## src/rtl/booth_mac_accumulator_pkg.sv

```systemverilog
// Shared types, default widths and saturation limits for the Booth MAC accumulator.
// Saturation limits are only consumed when MAC_SATURATE_EN is defined.
package booth_mac_accumulator_pkg;

  localparam int PROD_W_DEF = 8;
  localparam int ACC_W_DEF  = 16;
  localparam int CNT_W_DEF  = 4;

  typedef enum logic [1:0] {
    IDLE  = 2'd0,
    ACCUM = 2'd1,
    HOLD  = 2'd2
  } state_t;

  // Limits are returned 64 bits wide; callers keep the low w bits.
  function automatic logic [63:0] sat_max(input int w);
    return (64'd1 << (w - 1)) - 64'd1;
  endfunction

  function automatic logic [63:0] sat_min(input int w);
    return ~sat_max(w);
  endfunction

endpackage

```

## src/rtl/booth_mac_accumulator_if.sv

```systemverilog
// Product-in / result-out handshake bundle between the Booth multiplier and the MAC accumulator.
interface booth_mac_accumulator_if
  import booth_mac_accumulator_pkg::*;
#(
  parameter int PROD_W = PROD_W_DEF,
  parameter int ACC_W  = ACC_W_DEF,
  parameter int CNT_W  = CNT_W_DEF
);

  logic                     ena;
  logic                     start_i;
  logic        [CNT_W-1:0]  len_i;
  logic signed [PROD_W-1:0] prod_i;
  logic                     prod_valid_i;
  logic                     prod_ready_o;
  logic signed [ACC_W-1:0]  acc_o;
  logic                     acc_valid_o;
  logic                     acc_ready_i;
  logic                     ovf_o;
  logic                     busy_o;

  modport slave (
    input  ena, start_i, len_i, prod_i, prod_valid_i, acc_ready_i,
    output prod_ready_o, acc_o, acc_valid_o, ovf_o, busy_o
  );

  modport master (
    output ena, start_i, len_i, prod_i, prod_valid_i, acc_ready_i,
    input  prod_ready_o, acc_o, acc_valid_o, ovf_o, busy_o
  );

endinterface

```

## src/rtl/booth_mac_accumulator_adder.sv

```systemverilog
// Combinational sign-extending adder with signed overflow detect.
// Config macro MAC_SATURATE_EN: clamp to the signed limits on overflow instead of wrapping.
module booth_mac_accumulator_adder
  import booth_mac_accumulator_pkg::*;
#(
  parameter int PROD_W = PROD_W_DEF,
  parameter int ACC_W  = ACC_W_DEF
) (
  input  logic signed [ACC_W-1:0]  acc,
  input  logic signed [PROD_W-1:0] prod,
  output logic signed [ACC_W-1:0]  sum,
  output logic                     ovf
);

`ifdef MAC_SATURATE_EN
  localparam logic [63:0]      SAT_MAX_FULL = sat_max(ACC_W);
  localparam logic [63:0]      SAT_MIN_FULL = sat_min(ACC_W);
  localparam logic [ACC_W-1:0] SAT_MAX      = SAT_MAX_FULL[ACC_W-1:0];
  localparam logic [ACC_W-1:0] SAT_MIN      = SAT_MIN_FULL[ACC_W-1:0];
`endif

  logic [ACC_W:0] acc_ext;
  logic [ACC_W:0] prod_ext;
  logic [ACC_W:0] sum_ext;

  always_comb begin
    acc_ext  = {acc[ACC_W-1], acc};
    prod_ext = {{(ACC_W + 1 - PROD_W){prod[PROD_W-1]}}, prod};
    sum_ext  = acc_ext + prod_ext;
    ovf      = sum_ext[ACC_W] ^ sum_ext[ACC_W-1];
`ifdef MAC_SATURATE_EN
    // Bit ACC_W of the extended sum is the sign of the true result.
    if (ovf) begin
      sum = sum_ext[ACC_W] ? SAT_MIN : SAT_MAX;
    end else begin
      sum = sum_ext[ACC_W-1:0];
    end
`else
    sum = sum_ext[ACC_W-1:0];
`endif
  end

endmodule

```

## src/rtl/booth_mac_accumulator.sv

```systemverilog
// Block MAC: sums len_i signed products into a wide accumulator and holds the result until taken.
// Config macro MAC_SATURATE_EN (see booth_mac_accumulator_adder) selects saturating arithmetic.
module booth_mac_accumulator
  import booth_mac_accumulator_pkg::*;
#(
  parameter int PROD_W = PROD_W_DEF,
  parameter int ACC_W  = ACC_W_DEF,
  parameter int CNT_W  = CNT_W_DEF
) (
  input  logic                   clk,
  input  logic                   rst_n,
  booth_mac_accumulator_if.slave bus
);

  localparam logic [CNT_W:0] FULL_LEN = {1'b1, {CNT_W{1'b0}}};
  localparam logic [CNT_W:0] ONE      = {{CNT_W{1'b0}}, 1'b1};

  state_t                  state, state_nxt;
  logic signed [ACC_W-1:0] acc, acc_nxt;
  logic        [CNT_W:0]   remaining, remaining_nxt;
  logic                    ovf, ovf_nxt;

  logic signed [ACC_W-1:0] add_sum;
  logic                    add_ovf;
  logic                    prod_take;

  booth_mac_accumulator_adder #(
    .PROD_W (PROD_W),
    .ACC_W  (ACC_W)
  ) u_adder (
    .acc  (acc),
    .prod (bus.prod_i),
    .sum  (add_sum),
    .ovf  (add_ovf)
  );

  always_ff @(posedge clk) begin
    if (!rst_n) begin
      state     <= IDLE;
      acc       <= '0;
      remaining <= '0;
      ovf       <= 1'b0;
    end else begin
      state     <= state_nxt;
      acc       <= acc_nxt;
      remaining <= remaining_nxt;
      ovf       <= ovf_nxt;
    end
  end

  // Every transition is qualified by ena, so ena=0 freezes all state.
  always_comb begin
    state_nxt     = state;
    acc_nxt       = acc;
    remaining_nxt = remaining;
    ovf_nxt       = ovf;
    prod_take     = (state == ACCUM) && bus.ena && bus.prod_valid_i;

    case (state)
      IDLE: begin
        if (bus.ena && bus.start_i) begin
          acc_nxt       = '0;
          ovf_nxt       = 1'b0;
          remaining_nxt = (bus.len_i == '0) ? FULL_LEN : {1'b0, bus.len_i};
          state_nxt     = ACCUM;
        end
      end
      ACCUM: begin
        if (prod_take) begin
          acc_nxt       = add_sum;
          ovf_nxt       = ovf | add_ovf;
          remaining_nxt = remaining - ONE;
          if (remaining == ONE) begin
            state_nxt = HOLD;
          end
        end
      end
      HOLD: begin
        if (bus.ena && bus.acc_ready_i) begin
          state_nxt = IDLE;
        end
      end
      default: begin
        state_nxt = IDLE;
      end
    endcase
  end

  assign bus.prod_ready_o = (state == ACCUM) && bus.ena;
  assign bus.acc_valid_o  = (state == HOLD);
  assign bus.busy_o       = (state == ACCUM) || (state == HOLD);
  assign bus.acc_o        = acc;
  assign bus.ovf_o        = ovf;

endmodule
```

## src/flat_wrapper.sv

```systemverilog
// flat-port wrapper written by rule: the top's interface ports become plain ports
module booth_mac_accumulator_flat import booth_mac_accumulator_pkg::*;
#(
  parameter int PROD_W = PROD_W_DEF,
  parameter int ACC_W  = ACC_W_DEF,
  parameter int CNT_W  = CNT_W_DEF
)
  (clk, rst_n, bus_ena, bus_start_i, bus_len_i, bus_prod_i, bus_prod_valid_i, bus_acc_ready_i, bus_prod_ready_o, bus_acc_o, bus_acc_valid_o, bus_ovf_o, bus_busy_o);
  booth_mac_accumulator_if #(.PROD_W(PROD_W), .ACC_W(ACC_W), .CNT_W(CNT_W)) bus_i ();
  input  logic clk;
  input  logic rst_n;
  input wire logic [$bits(bus_i.ena)-1:0] bus_ena;
  input wire logic [$bits(bus_i.start_i)-1:0] bus_start_i;
  input wire logic [$bits(bus_i.len_i)-1:0] bus_len_i;
  input wire logic [$bits(bus_i.prod_i)-1:0] bus_prod_i;
  input wire logic [$bits(bus_i.prod_valid_i)-1:0] bus_prod_valid_i;
  input wire logic [$bits(bus_i.acc_ready_i)-1:0] bus_acc_ready_i;
  output wire logic [$bits(bus_i.prod_ready_o)-1:0] bus_prod_ready_o;
  output wire logic [$bits(bus_i.acc_o)-1:0] bus_acc_o;
  output wire logic [$bits(bus_i.acc_valid_o)-1:0] bus_acc_valid_o;
  output wire logic [$bits(bus_i.ovf_o)-1:0] bus_ovf_o;
  output wire logic [$bits(bus_i.busy_o)-1:0] bus_busy_o;
  assign bus_i.ena = bus_ena;
  assign bus_i.start_i = bus_start_i;
  assign bus_i.len_i = bus_len_i;
  assign bus_i.prod_i = bus_prod_i;
  assign bus_i.prod_valid_i = bus_prod_valid_i;
  assign bus_i.acc_ready_i = bus_acc_ready_i;
  assign bus_prod_ready_o = bus_i.prod_ready_o;
  assign bus_acc_o = bus_i.acc_o;
  assign bus_acc_valid_o = bus_i.acc_valid_o;
  assign bus_ovf_o = bus_i.ovf_o;
  assign bus_busy_o = bus_i.busy_o;
  booth_mac_accumulator #(.PROD_W(PROD_W), .ACC_W(ACC_W), .CNT_W(CNT_W)) u_core (.clk(clk), .rst_n(rst_n), .bus(bus_i));
endmodule
```

## config.mk

```make
export PLATFORM = asap7
export DESIGN_NAME = booth_mac_accumulator_flat
export DESIGN_NICKNAME = d
export VERILOG_FILES = /design/src/rtl/booth_mac_accumulator_pkg.sv /design/src/rtl/booth_mac_accumulator_if.sv /design/src/rtl/booth_mac_accumulator_adder.sv /design/src/rtl/booth_mac_accumulator.sv /design/src/flat_wrapper.sv
export SDC_FILE = /design/constraint.sdc
export NUM_CORES = 1
export LEC_CHECK = 0
export BUFFER_PORTS_ARGS = -buffer_cell BUFx4_ASAP7_75t_R
export CAP_MARGIN = 20
export CORE_ASPECT_RATIO = 2
export CORE_MARGIN = 2
export CORE_UTILIZATION = 58
export CORNER = BC
export CTS_CLUSTER_SIZE = 24
export DETAILED_ROUTE_END_ITERATION = 12
export GPL_TIMING_DRIVEN = 1
export PLACE_DENSITY_LB_ADDON = 0.2
export SYNTH_ARGS = -nofsm -noshare
export SYNTH_HDL_FRONTEND = slang
export SYNTH_HIERARCHICAL = 1
export SYNTH_MINIMUM_KEEP_SIZE = 0
export SYNTH_SLANG_ARGS = --single-unit
```

## constraint.sdc

```tcl
# times in ps, capacitances in fF
create_clock -name clk -period 340 [get_ports clk]
set_input_delay 34 -clock clk [delete_from_list [all_inputs] [get_ports clk]]
set_output_delay 34 -clock clk [all_outputs]
set_load 2 [all_outputs]
```

* Word-level counts from Yosys, hierarchy flattened
Cells that the tools add are included.
Widths: inputs -> output; s select.
** Storage, ports and cells
- Flip-flop bits (word level) :: 24
- Bits of input ports :: 18
** Operators by class
- Add/sub/neg operators :: 2
- Eq/ne operators :: 7
- Multiplexer cells :: 15
- Bitwise gates (word level) :: 2
- Reductions and logical operators :: 10
** Operators with widths (number)
- $mux 16 :: 2
- $pmux 16 s2 :: 1
- $add 16x8->17 :: 1
- $mux 5 :: 3
- $pmux 5 s2 :: 1
- $mux 2 :: 4
- $ne 2x1->1 const B :: 4
- $pmux 2 s3 :: 1
- $eq 5x1->1 const B :: 1
- $sub 5x1->5 const B :: 1
- $logic_and 1x1->1 :: 4
- $logic_not 4->1 :: 1
- $reduce_and 4->1 :: 1
- $reduce_and 3->1 :: 1
- $eq 2x1->1 const B :: 1
- $eq 2x2->1 const B :: 1
- $logic_not 2->1 :: 1
- $mux 1 :: 2
- $pmux 1 s2 :: 1
- $reduce_bool 2->1 :: 1
- $logic_or 1x1->1 :: 1
- $or 1x1->1 :: 1
- $xor 1x1->1 :: 1

* Logic depth before layout (Yosys ltp)
Gate-level depths: netlist of run 1.
- Depth in word-level cells :: 5
- Mapped depth :: 11
- Depth with buffers taken out :: 11

* By module
Netlist of run 1, hierarchy kept.
** By module, submodules not included
- booth_mac_accumulator :: times used 1, cells each 159, area an instance 19.144 um^2
- booth_mac_accumulator_adder :: times used 1, cells each 128, area an instance 14.551 um^2

* Worst setup path before layout of run 1
OpenSTA, ideal clock, no wires.
- Kind :: register to register
- Start point :: reg u_core.acc[0], in the netlist u_core/bus.acc_o[0]
- End point :: reg u_core.ovf, in the netlist u_core/bus.ovf_o
- Library setup time :: 15.3 ps
- Arrival time :: 280.4 ps
- Data required time :: 324.7 ps
- Path slack :: 44.3 ps
- Cell stages (with the launch flop) :: 12
- Buffers on the path :: 0
- Clock period less this slack :: 295.7 ps
- Cells stage by stage :: DFFHQNx1 -> INVx1 -> OA211x2 -> OA22x2 -> MAJx2 -> MAJx2 -> AO21x1 -> AOI221x1 -> FAx1 -> XNOR2x2 -> AO21x1 -> AND3x1
** On the way
- Word-level cells in the longest chain between the ends :: 5
** RTL lines
- start: declaration :: RTL line booth_mac_accumulator.sv:19 : logic signed [ACC_W-1:0] acc, acc_nxt;
- start signal: assignment :: RTL line booth_mac_accumulator.sv:45 : acc <= acc_nxt;
- $add 16x8->17 :: RTL line booth_mac_accumulator_adder.sv:29 : sum_ext = acc_ext + prod_ext;
- via u_core.add_sum[15] :: RTL line booth_mac_accumulator.sv:23 : logic signed [ACC_W-1:0] add_sum;
- $xor 1x1->1 :: RTL line booth_mac_accumulator_adder.sv:30 : ovf = sum_ext[ACC_W] ^ sum_ext[ACC_W-1];
- via u_core.add_ovf :: RTL line booth_mac_accumulator.sv:24 : logic add_ovf;
- $or 1x1->1 :: RTL line booth_mac_accumulator.sv:71 : ovf_nxt = ovf | add_ovf;
- $mux 1 :: RTL line booth_mac_accumulator.sv:69 : if (prod_take) begin
- $pmux 1 s2 :: RTL line booth_mac_accumulator.sv:59 : case (state)
- end signal: assignment :: RTL line booth_mac_accumulator.sv:47 : ovf <= ovf_nxt;
- end: declaration :: RTL line booth_mac_accumulator.sv:21 : logic ovf, ovf_nxt;
The timed path passes the listed nets, and every way through them passes these cells. The select of a mux whose other input is x is not followed.
A chain may end at the register's enable or synchronous reset.

* Worst setup path after layout of run 1
Ends and elaborated chain as after synthesis.

==> qor.txt, run 1 <==
Remaining antenna violation count = 0
Sequential fraction of the synthesis area = 20.77%
Routed WL per cell = 1.900 um
F_max = 3.267 GHz
Sw Ratio = 32.26%
Total CTS buffers = 3
DR vias/cell = 6.629
Synthesis-to-layout area growth = 14.41%
Top_reg_cell synth = DFFHQNx1
P_int = 0.1727 mW
Total die area = 138.8 um2
Crit path launch type = register
Vias = 2592
Core Util, Final = 69.18%
Critical path arrival = 335 ps
Core Area = 55.72 um2
Drt pass-1 iters = 4
Endpoints failing setup = 0
Initial Util = 60.46%
Nets = 334
Clk Latency, worst-skew pair = 38 ps
Flops & latches, synth = 24
Crit path time final = 306.1 ps
Hold Crit Class = input port to register
Part of the power in registers = 45.1%
Clk root buf = BUFx2
Area contributors post-synth = DFFHQNx1 21%, AND3x1 9.1%, AND2x2 7.8%, OA21x2 7.6%, XNOR2x2 6.2%
CP Class = register to register
Most common cell after layout, fill and taps aside = BUFx4
Max-cap violations = 0
Vias in the first global route = 2418
Mean Syn Cell Area = 0.1174 um2
Required time worst endpoint = 369 ps
Input/output buffers = 37
Leak Pwr = 28.75 nW
Relative slew margins = 72.70%
Endpoints failing hold = 0
Endpoint class of the critical path = register
Yosys top cell by area = DFFHQNx1
P_sw = 0.08227 mW
Status = completed
Total grt overflow = 0
Peak supply drop = 0.004785 V
Worst-path maximum fanout = 6
Power per cell area = 6615 mW/mm2
Yosys warns = 34
Post-DP Area = 38.26 um2
Commonest non-fill, non-tap cells in the layout = 37 x BUFx4, 35 x AND3x1, 33 x INVx1
Final worst-path cycle share = 90.04%
Final Max Tran Viols = 0
Worst slew pin tran = 87.35 ps
CTS sink cnt = 24
Syn Inst Count = 287
Power share of the clock group = 19.3%
Layout Skew = 4.121 ps
Dpl hpwl = 606.3 um
WL final = 743 um
Clock Tree Buf Depth = 2
GRT Util Overall = 6.464%
Cell Area, Synth = 33.69 um2
Residual DRC count = 0
Async SR Flop Fraction = 0%
H-tree depth = 1
Total power = 0.2550 mW
Die width = 9.389 um
Final instance area = 38.55 um2
I/O pin count = 38
Clock slew at reported path FFs = 33 ps
Initial DRC Count = 42
Worst reg2reg setup slack = 34 ps
Largest net degree at the start of global routing = 28
# hold bufs at CTS = 0
Diodes inserted = 0
CTS tree = done
Comb power frac = 35.6%
Die Y = 14.78 um
Synth top area share = 20.77%
# Post-CTS Setup Buffers = 0
Placer Congestion = 0.5598
Cell variety after synth = 40
Syn_nets = 307
Ratio of cells with drive above 1 in the final layout = 47.28%
RSZ-0062 raised after global routing = no
PostCTS Resize Cnt = 0
First-pass GRT wire length = 1165 um
Sum of negative setup slack = 0 ps
Row cnt = 39
-- area by class of cell --
class                           instances  area [um2]
Clock buffer                            3      0.2187
Clock inverter                          1     0.07290
Fill cell                             333       17.18
Inverter                               35       1.604
Multi-Input combinational cell        212       23.52
Sequential cell                        24       6.998
Tap cell                               78       2.274
Timing Repair Buffer                   38       3.864
-- state kept, by name, summed over array words and instances (netlist names) --
name              count
u_core/bus.acc_o     16
u_core/bus.ovf_o      1
u_core/state          2
u_core/remaining      5
-- power by group through the flow --
stage	Sequential, mW	Clock, mW	Combinational, mW
6_report	0.115	0.0492	0.0908
2_1_floorplan	0.117	0	0.0769
3_5_place_dp	0.119	0	0.0904
4_1_cts	0.115	0.0499	0.0905
3_3_place_gp	0.119	0	0.0897
5_1_grt	0.115	0.0532	0.0939
-- cell usage after synthesis, types with 3 or more instances --
library cell / n
AND3x1: 35
NOR3x1: 3
MAJx2: 5
AND4x1: 4
XOR2x2: 13
NOR2x1: 7
OR3x1: 6
AOI21x1: 3
AND2x2: 30
AO21x1: 16
INVx1: 33
OR2x2: 5
XNOR2x2: 13
AO32x1: 8
BUFx2: 10
NAND2x1: 3
OA21x2: 25
OR4x1: 7
AO221x1: 3
DFFHQNx1: 24
OA211x2: 6
-- kinds of logic after synthesis --
| group | count (synthesis) | share of synthesized area, % |
|---|---|---|
| simple gates | 109 | 30.94 |
| compound gates | 69 | 22.80 |
| fa+ha+maj | 7 | 3.159 |
| xor+xnor | 27 | 12.89 |
| buf+inv | 51 | 9.433 |
| flops | 24 | 20.77 |
-- per-layer routing --
metal / wire length [um] / part of all wire [%] / track usage (%) / up-vias
M1: - / - / - / 1043
M2: 229 / 31 / 10.52 / 1401
M3: 442 / 59 / 16.36 / 121
M4: 38 / 5.1 / 1.138 / 27
M5: 32 / 4.3 / 2.598 / 0
M6: 0 / 0 / 0 / 0
M7: 0 / 0 / 0 / -
-- path summary, 6_finish.rpt --
check | end | startpoint | cells past startpoint
setup / recovery | u_core/bus.ovf_o | u_core/bus.acc_o[0] | 11
hold / removal | u_core/bus.acc_o[12] | rst_n | 2
setup reg to reg | u_core/bus.ovf_o | u_core/bus.acc_o[0] | 11
hold reg to reg | u_core/remaining[4] | u_core/remaining[4] | 2
-- stage by stage --
step	hold WS, ps	worst slack (ps)	instances
after floorplan	39.20	44.25	287
after global placement	50.61	43.68	387
after detailed placement	50.10	36.64	387
after CTS	25.37	34.11	391
after global routing	24.75	22.30	391
final	27.22	33.88	391
-- worst max-delay path: stages, from the launching register on --
cell and delay, ps:
DFFHQNx1 41, INVx1 14, OA211x2 31, OA22x2 22, MAJx2 21, MAJx2 27
AO21x1 22, AOI221x1 16, FAx1 46, XNOR2x2 26, AO21x1 13, AND3x1 17
No activity file was read; power rests on OpenSTA's default activity.
==> run 2, diff against run 1 <==
Settings changed: ABC_AREA set to 1.
==> qor.txt, run 2 <==
Post-route setup slack = 64.82 ps (+30.94 ps)
Cell Area, Synth = 33.46 um2 (-0.69%)
Max stage delay on crit path = 45 ps (about the same)
RSZ-0062 raised after global routing = no
I/O pin count = 38 (unchanged)
Part of the power in registers = 39.8% (-5.3 points)
Fin cells = 401 (+2.6%)
Die Y = 14.74 um (-0.26%)
Endpoints failing hold = 0 (unchanged)
Clk Latency, worst-skew pair = 38 ps (about the same)
Power per cell area = 7927 mW/mm2 (+20%)
Total power = 0.3088 mW (+21%)
Clock Tree Buf Depth = 2 (unchanged)
Initial DRC Count = 37 (-12%)
Crit path launch type = register
Synthesis-to-layout area growth = 16.43%
Diodes inserted = 0 (unchanged)
Peak supply drop = 0.004343 V (-9.2%)
Clock slew at reported path FFs = 33 ps (about the same)
Total CTS buffers = 3 (unchanged)
Crit path time final = 275.2 ps (-30.94 ps)
Sum of negative setup slack = 0 ps (unchanged)
Max-cap violations = 0 (unchanged)
Vias = 2269 (-12%)
Clk root buf = BUFx2
Largest net degree at the start of global routing = 23 (-18%)
Async SR Flop Fraction = 0% (unchanged)
Status = completed
WL final = 612 um (-18%)
Sequential fraction of the synthesis area = 20.92% (+0.14 points)
Total die area = 138.1 um2 (-0.46%)
Routed WL per cell = 1.526 um (-20%)
Most common cell after layout, fill and taps aside = INVx1
Worst slew pin tran = 171.6 ps (+84.27 ps)
Endpoints failing setup = 0 (unchanged)
Post-synth top cells = 43 x INVx1, 33 x NOR2x1, 31 x AND2x2
Remaining antenna violation count = 0 (unchanged)
Flops & latches, synth = 24 (unchanged)
Mean Syn Cell Area = 0.1162 um2 (-1.0%)
Crit-path most repeated cell = NAND2x1
Placer Congestion = 0.5535 (-1.1%)
Area contributors post-synth = DFFHQNx1 21%, XOR2x2 9.1%, NOR2x1 8.6%, AND2x2 8.1%, OAI21x1 7.7%
Die width = 9.370 um (-0.20%)
# hold bufs at CTS = 0 (unchanged)
Required time worst endpoint = 371 ps (+2 ps)
Yosys warns = 34 (unchanged)
Placement Setup Slack = 63.33 ps (+26.69 ps)
Relative slew margins = 46.37% (-26 points)
Worst-path maximum fanout = 4 (-2)
Critical-path cell list = INVx1 > XOR2x2 > NAND2x1 > NOR3x1 > OAI21x1 > NAND2x1 > AOI21x1 > FAx1 > XNOR2x2 > AND2x2 > OA21x2
Area of the multi-input gates = 23.50 um2 (about the same)
Syn Inst Count = 288 (+0.35%)
FF/Latch Area = 6.998 um2 (unchanged)
Comb power frac = 44.0% (+8.4 points)
GRT Util Overall = 5.648% (-0.82 points)
Syn_nets = 308 (+0.33%)
Final worst-path cycle share = 80.94% (-9.1 points)
Commonest non-fill, non-tap cells in the layout = 43 x INVx1, 37 x BUFx4, 33 x NOR2x1
Nets = 344 (+3.0%)
Sw Ratio = 37.36% (+5.1 points)
Total grt overflow = 0 (unchanged)
P_sw = 0.1154 mW (+40%)
Power share of the clock group = 16.2% (-3.1 points)
Synth top area share = 20.92% (+0.14 points)
Leak Pwr = 28.07 nW (-2.4%)
CTS sink cnt = 24 (unchanged)
Count leader, synth = INVx1
# Post-CTS Setup Buffers = 0 (unchanged)
F_max = 3.634 GHz (+11%)
Final Max Tran Viols = 0 (unchanged)
Ratio of cells with drive above 1 in the final layout = 42.72% (-4.6 points)
Top_reg_cell synth = DFFHQNx1
Residual DRC count = 0 (unchanged)
Hold Crit Class = input port to register
Max reg flops = 16 (unchanged)
Vias in the first global route = 2291 (-5.3%)
H-tree depth = 1 (unchanged)
Layout Skew = 3.652 ps (-0.4688 ps)
Fill cells = 325 (-2.4%)
CTS tree = done
DR vias/cell = 5.658 (-15%)
First-pass GRT wire length = 1021 um (-12%)
Placed Cells incl. Taps = 397 (+2.6%)
Row cnt = 39 (unchanged)
Initial Util = 60.05% (-0.42 points)
Endpoint class of the critical path = register
Yosys top cell by area = DFFHQNx1
Drt pass-1 iters = 2 (-2)
P_int = 0.1934 mW (+12%)
Core Area = 55.72 um2 (unchanged)
Critical path arrival = 306 ps (-29 ps)
Critical-path top delay cell = DFFHQNx1
Cell variety after synth = 29 (-28%)
Dpl hpwl = 525.6 um (-13%)
PostCTS Resize Cnt = 0 (unchanged)
Input/output buffers = 37 (unchanged)
CP Class = register to register
run 2: area by class of cell:
cell class / instances / share of cell area (%)
Sequential cell: 24 / 17.96
Clock buffer: 3 / 0.5614
Timing Repair Buffer: 38 / 9.918
Inverter: 45 / 5.202
Multi-Input combinational cell: 212 / 60.33
Clock inverter: 1 / 0.1871
Tap cell: 78 / 5.838
run 2: per-layer routing:
layer / GRT usage, % / vias up / part of all wire (%) / wire length (um)
M1: - / 946 / - / -
M2: 9.602 / 1222 / 32 / 195
M3: 13.82 / 75 / 58 / 355
M4: 0.7916 / 26 / 3.9 / 24
M5: 2.675 / 0 / 5.9 / 36
M6: 0 / 0 / 0 / 0
M7: 0 / - / 0 / 0
run 2: final timing paths:
| kind | startpoint | end | slack (ps) | cells past startpoint |
|---|---|---|---|---|
| setup / recovery | u_core/bus.acc_o[6] | u_core/bus.ovf_o | 65 | 11 |
| hold / removal | rst_n | u_core/remaining[4] | 27 | 3 |
| setup reg to reg | u_core/bus.acc_o[6] | u_core/bus.ovf_o | 65 | 11 |
| hold reg to reg | u_core/bus.ovf_o | u_core/bus.ovf_o | 48 | 2 |
run 2: kinds of logic (layout without fill, tap and decap cells):
| group | count (synthesis) | in the layout | synth area share, % |
|---|---|---|---|
| xor gates and xnor gates | 30 | 30 | 14.55 |
| adders and majority gates | 4 | 4 | 2.004 |
| AOI/OAI and AO/OA | 68 | 68 | 22.53 |
| DFF | 24 | 24 | 20.92 |
| and+or+nand+nor | 110 | 110 | 31.15 |
| buffers and inverters | 52 | 87 | 8.845 |
run 2: worst max-delay path: cells and delay by family, from the launching register on:
family / cells / cell delay (ps)
fa+ha+maj: 1 / 43
flops: 1 / 45
buf+inv: 1 / 20
compound gates: 3 / 41
xor+xnor: 2 / 53
simple gates: 4 / 65
run 2: per-stage QoR:
stage	hold WS, ps	cell area, um2	utilization (%)
after floorplan	46.69	33.46	-
after global placement	47.19	38.67	69.39
after detailed placement	47.33	38.67	69.39
after CTS	23.93	38.96	69.91
after global routing	25.87	38.96	69.91
final	26.63	38.96	69.91
run 2: power groups by stage:
stage          sequential (mW)  clock [mW]  combinational [mW]
6_report                 0.123      0.0501               0.136
2_1_floorplan            0.127           0               0.115
5_1_grt                  0.123      0.0535               0.142
3_5_place_dp             0.127           0               0.137
4_1_cts                  0.123      0.0506               0.137
3_3_place_gp             0.127           0               0.136
==> run 3, diff against run 2 <==
Clock period 340 ps to 260 ps, I/O delays scaled along.
==> qor.txt, run 3 (synthesis results as in run 2) <==
Power share of the clock group = 15.7% (-0.5 points)
Endpoint class of the critical path = register
F_max = 3.902 GHz (+7.4%)
Final instance area = 41.12 um2 (+5.5%)
P_int = 0.2612 mW (+35%)
Final Max Tran Viols = 0 (unchanged)
WL final = 626 um (+2.3%)
Residual DRC count = 0 (unchanged)
Post-DP Area = 40.46 um2 (+4.6%)
Endpoints failing hold = 0 (unchanged)
Comb power frac = 45.5% (+1.5 points)
Synthesis-to-layout area growth = 22.88%
Sw Ratio = 37.04% (-0.33 points)
Worst slew pin tran = 87.24 ps (-84.38 ps)
Max-cap violations = 0 (unchanged)
Nets = 366 (+6.4%)
Core Area = 55.72 um2 (unchanged)
Endpoints failing setup = 0 (unchanged)
Dpl hpwl = 545.4 um (+3.8%)
GRT Util Overall = 5.536% (-0.11 points)
Routed WL per cell = 1.480 um (-3.0%)
Diodes inserted = 0 (unchanged)
CP Class = register to register
Part of the power in registers = 38.8% (-1.0 points)
Max reg flops = 16 (unchanged)
Die Y = 14.74 um (unchanged)
I/O pin count = 38 (unchanged)
CTS sink cnt = 24 (unchanged)
Remaining antenna violation count = 0 (unchanged)
Crit path time final = 256.3 ps (-18.89 ps)
Clock Tree Buf Depth = 2 (unchanged)
Total grt overflow = 0 (unchanged)
Input/output buffers = 37 (unchanged)
P_sw = 0.1536 mW (+33%)
DR vias/cell = 5.527 (-2.3%)
Die width = 9.370 um (unchanged)
Placer Congestion = 0.5307 (-4.1%)
Drt pass-1 iters = 4 (+2)
Placed Cells incl. Taps = 415 (+4.5%)
# hold bufs at CTS = 0 (unchanged)
Total CTS buffers = 3 (unchanged)
Row cnt = 39 (unchanged)
Relative slew margins = 72.74% (+26 points)
Largest net degree at the start of global routing = 22 (-4.3%)
Worst-path maximum fanout = 4 (unchanged)
Crit path launch type = register
Clk Latency, worst-skew pair = 38 ps (about the same)
Power per cell area = 10090 mW/mm2 (+27%)
Total die area = 138.1 um2 (unchanged)
Most common cell after layout, fill and taps aside = BUFx4
H-tree depth = 1 (unchanged)
Ratio of cells with drive above 1 in the final layout = 48.99% (+6.3 points)
Required time worst endpoint = 290 ps (-81 ps)
Fin cells = 423 (+5.5%)
Final worst-path cycle share = 98.57% (+18 points)
Peak supply drop = 0.004632 V (+6.6%)
Initial Util = 60.05% (unchanged)
Vias in the first global route = 2360 (+3.0%)
Layout Skew = 3.425 ps (-0.2278 ps)
Clock slew at reported path FFs = 33 ps (about the same)
Vias = 2338 (+3.0%)
Initial DRC Count = 17 (-54%)
Critical path arrival = 286 ps (-20 ps)
RSZ-0062 raised after global routing = yes
CTS tree = done
Status = completed
Hold Crit Class = input port to register
First-pass GRT wire length = 1012 um (-0.88%)
Final hold slack = 15.87 ps (-10.76 ps)
Core Util, Final = 73.78% (+3.9 points)
Leak Pwr = 30.45 nW (+8.5%)
Commonest non-fill, non-tap cells in the layout = 37 x BUFx4, 35 x INVx1, 33 x NOR2x1
Fill cells = 316 (-2.8%)
Clk root buf = BUFx2
[run 3: cell count changes in the layout (fill, tap and decap cells not counted)]
cell | previous run | this run
BUFx3 | 1 | 22
BUFx6f | 0 | 1
NAND2x1 | 28 | 27
INVx2 | 1 | 9
NAND2x2 | 4 | 5
INVx1 | 43 | 35
[run 3: what timing repair did]
action,in CTS,in global routing
pin swaps,2,7
gates cloned,0,0
setup endpoints to repair,1,1
setup buffers,3,1
resized for setup,0,1
[run 3: area by class of cell]
type                       count  area [um2]  area share [%]
clock buffer                   3      0.2187          0.5319
timing repair buffer          60       5.847           14.22
multi-input combinational    212       23.56           57.31
inverter                      45       2.143           5.213
tap                           78       2.274           5.532
sequential                    24       6.998           17.02
clock inverter                 1     0.07290          0.1773
[run 3: power groups by stage]
stage / Clock, mW / Sequential [mW] / Combinational [mW]
after floorplan: 0 / 0.166 / 0.151
after global placement: 0 / 0.166 / 0.187
after detailed placement: 0 / 0.167 / 0.189
after CTS: 0.0657 / 0.161 / 0.190
after global routing: 0.0697 / 0.162 / 0.196
final: 0.0653 / 0.161 / 0.189
[run 3: metal layers]
layer | vias up | wire length (um) | track usage [%]
M7 | - | 0 | 0
M6 | 0 | 0 | 0
M5 | 0 | 38 | 2.557
M4 | 26 | 24 | 0.7036
M3 | 69 | 364 | 14.04
M2 | 1251 | 199 | 8.948
M1 | 992 | - | -
[run 3: critical path: stages, from the launching register on]
cell,delay (ps)
DFFHQNx1,45
INVx2,13
XOR2x2,24
NAND2x2,14
NOR3x1,17
OAI21x1,12
NAND2x1,10
AOI21x1,13
FAx1,43
XNOR2x2,26
AND2x2,14
OA21x2,15
[run 3: per-stage QoR]
step           power [mW]  worst slack, ps  setup TNS [ps]
2_1_floorplan      0.3170          0.02337               0
3_3_place_gp       0.3534            4.460               0
3_5_place_dp       0.3551           -2.496          -2.496
4_1_cts            0.4167           0.5598               0
5_1_grt            0.4278           -6.465          -6.465
6_report           0.4149            3.710               0
[run 3: worst paths after layout]
kind / slack [ps] / to / cells past startpoint / startpoint
min: 16 / u_core/remaining[4] / 3 / rst_n
max: 4 / u_core/bus.ovf_o / 11 / u_core/bus.acc_o[5]
min reg2reg: 48 / u_core/bus.ovf_o / 2 / u_core/bus.ovf_o
max reg2reg: 4 / u_core/bus.ovf_o / 11 / u_core/bus.acc_o[5]
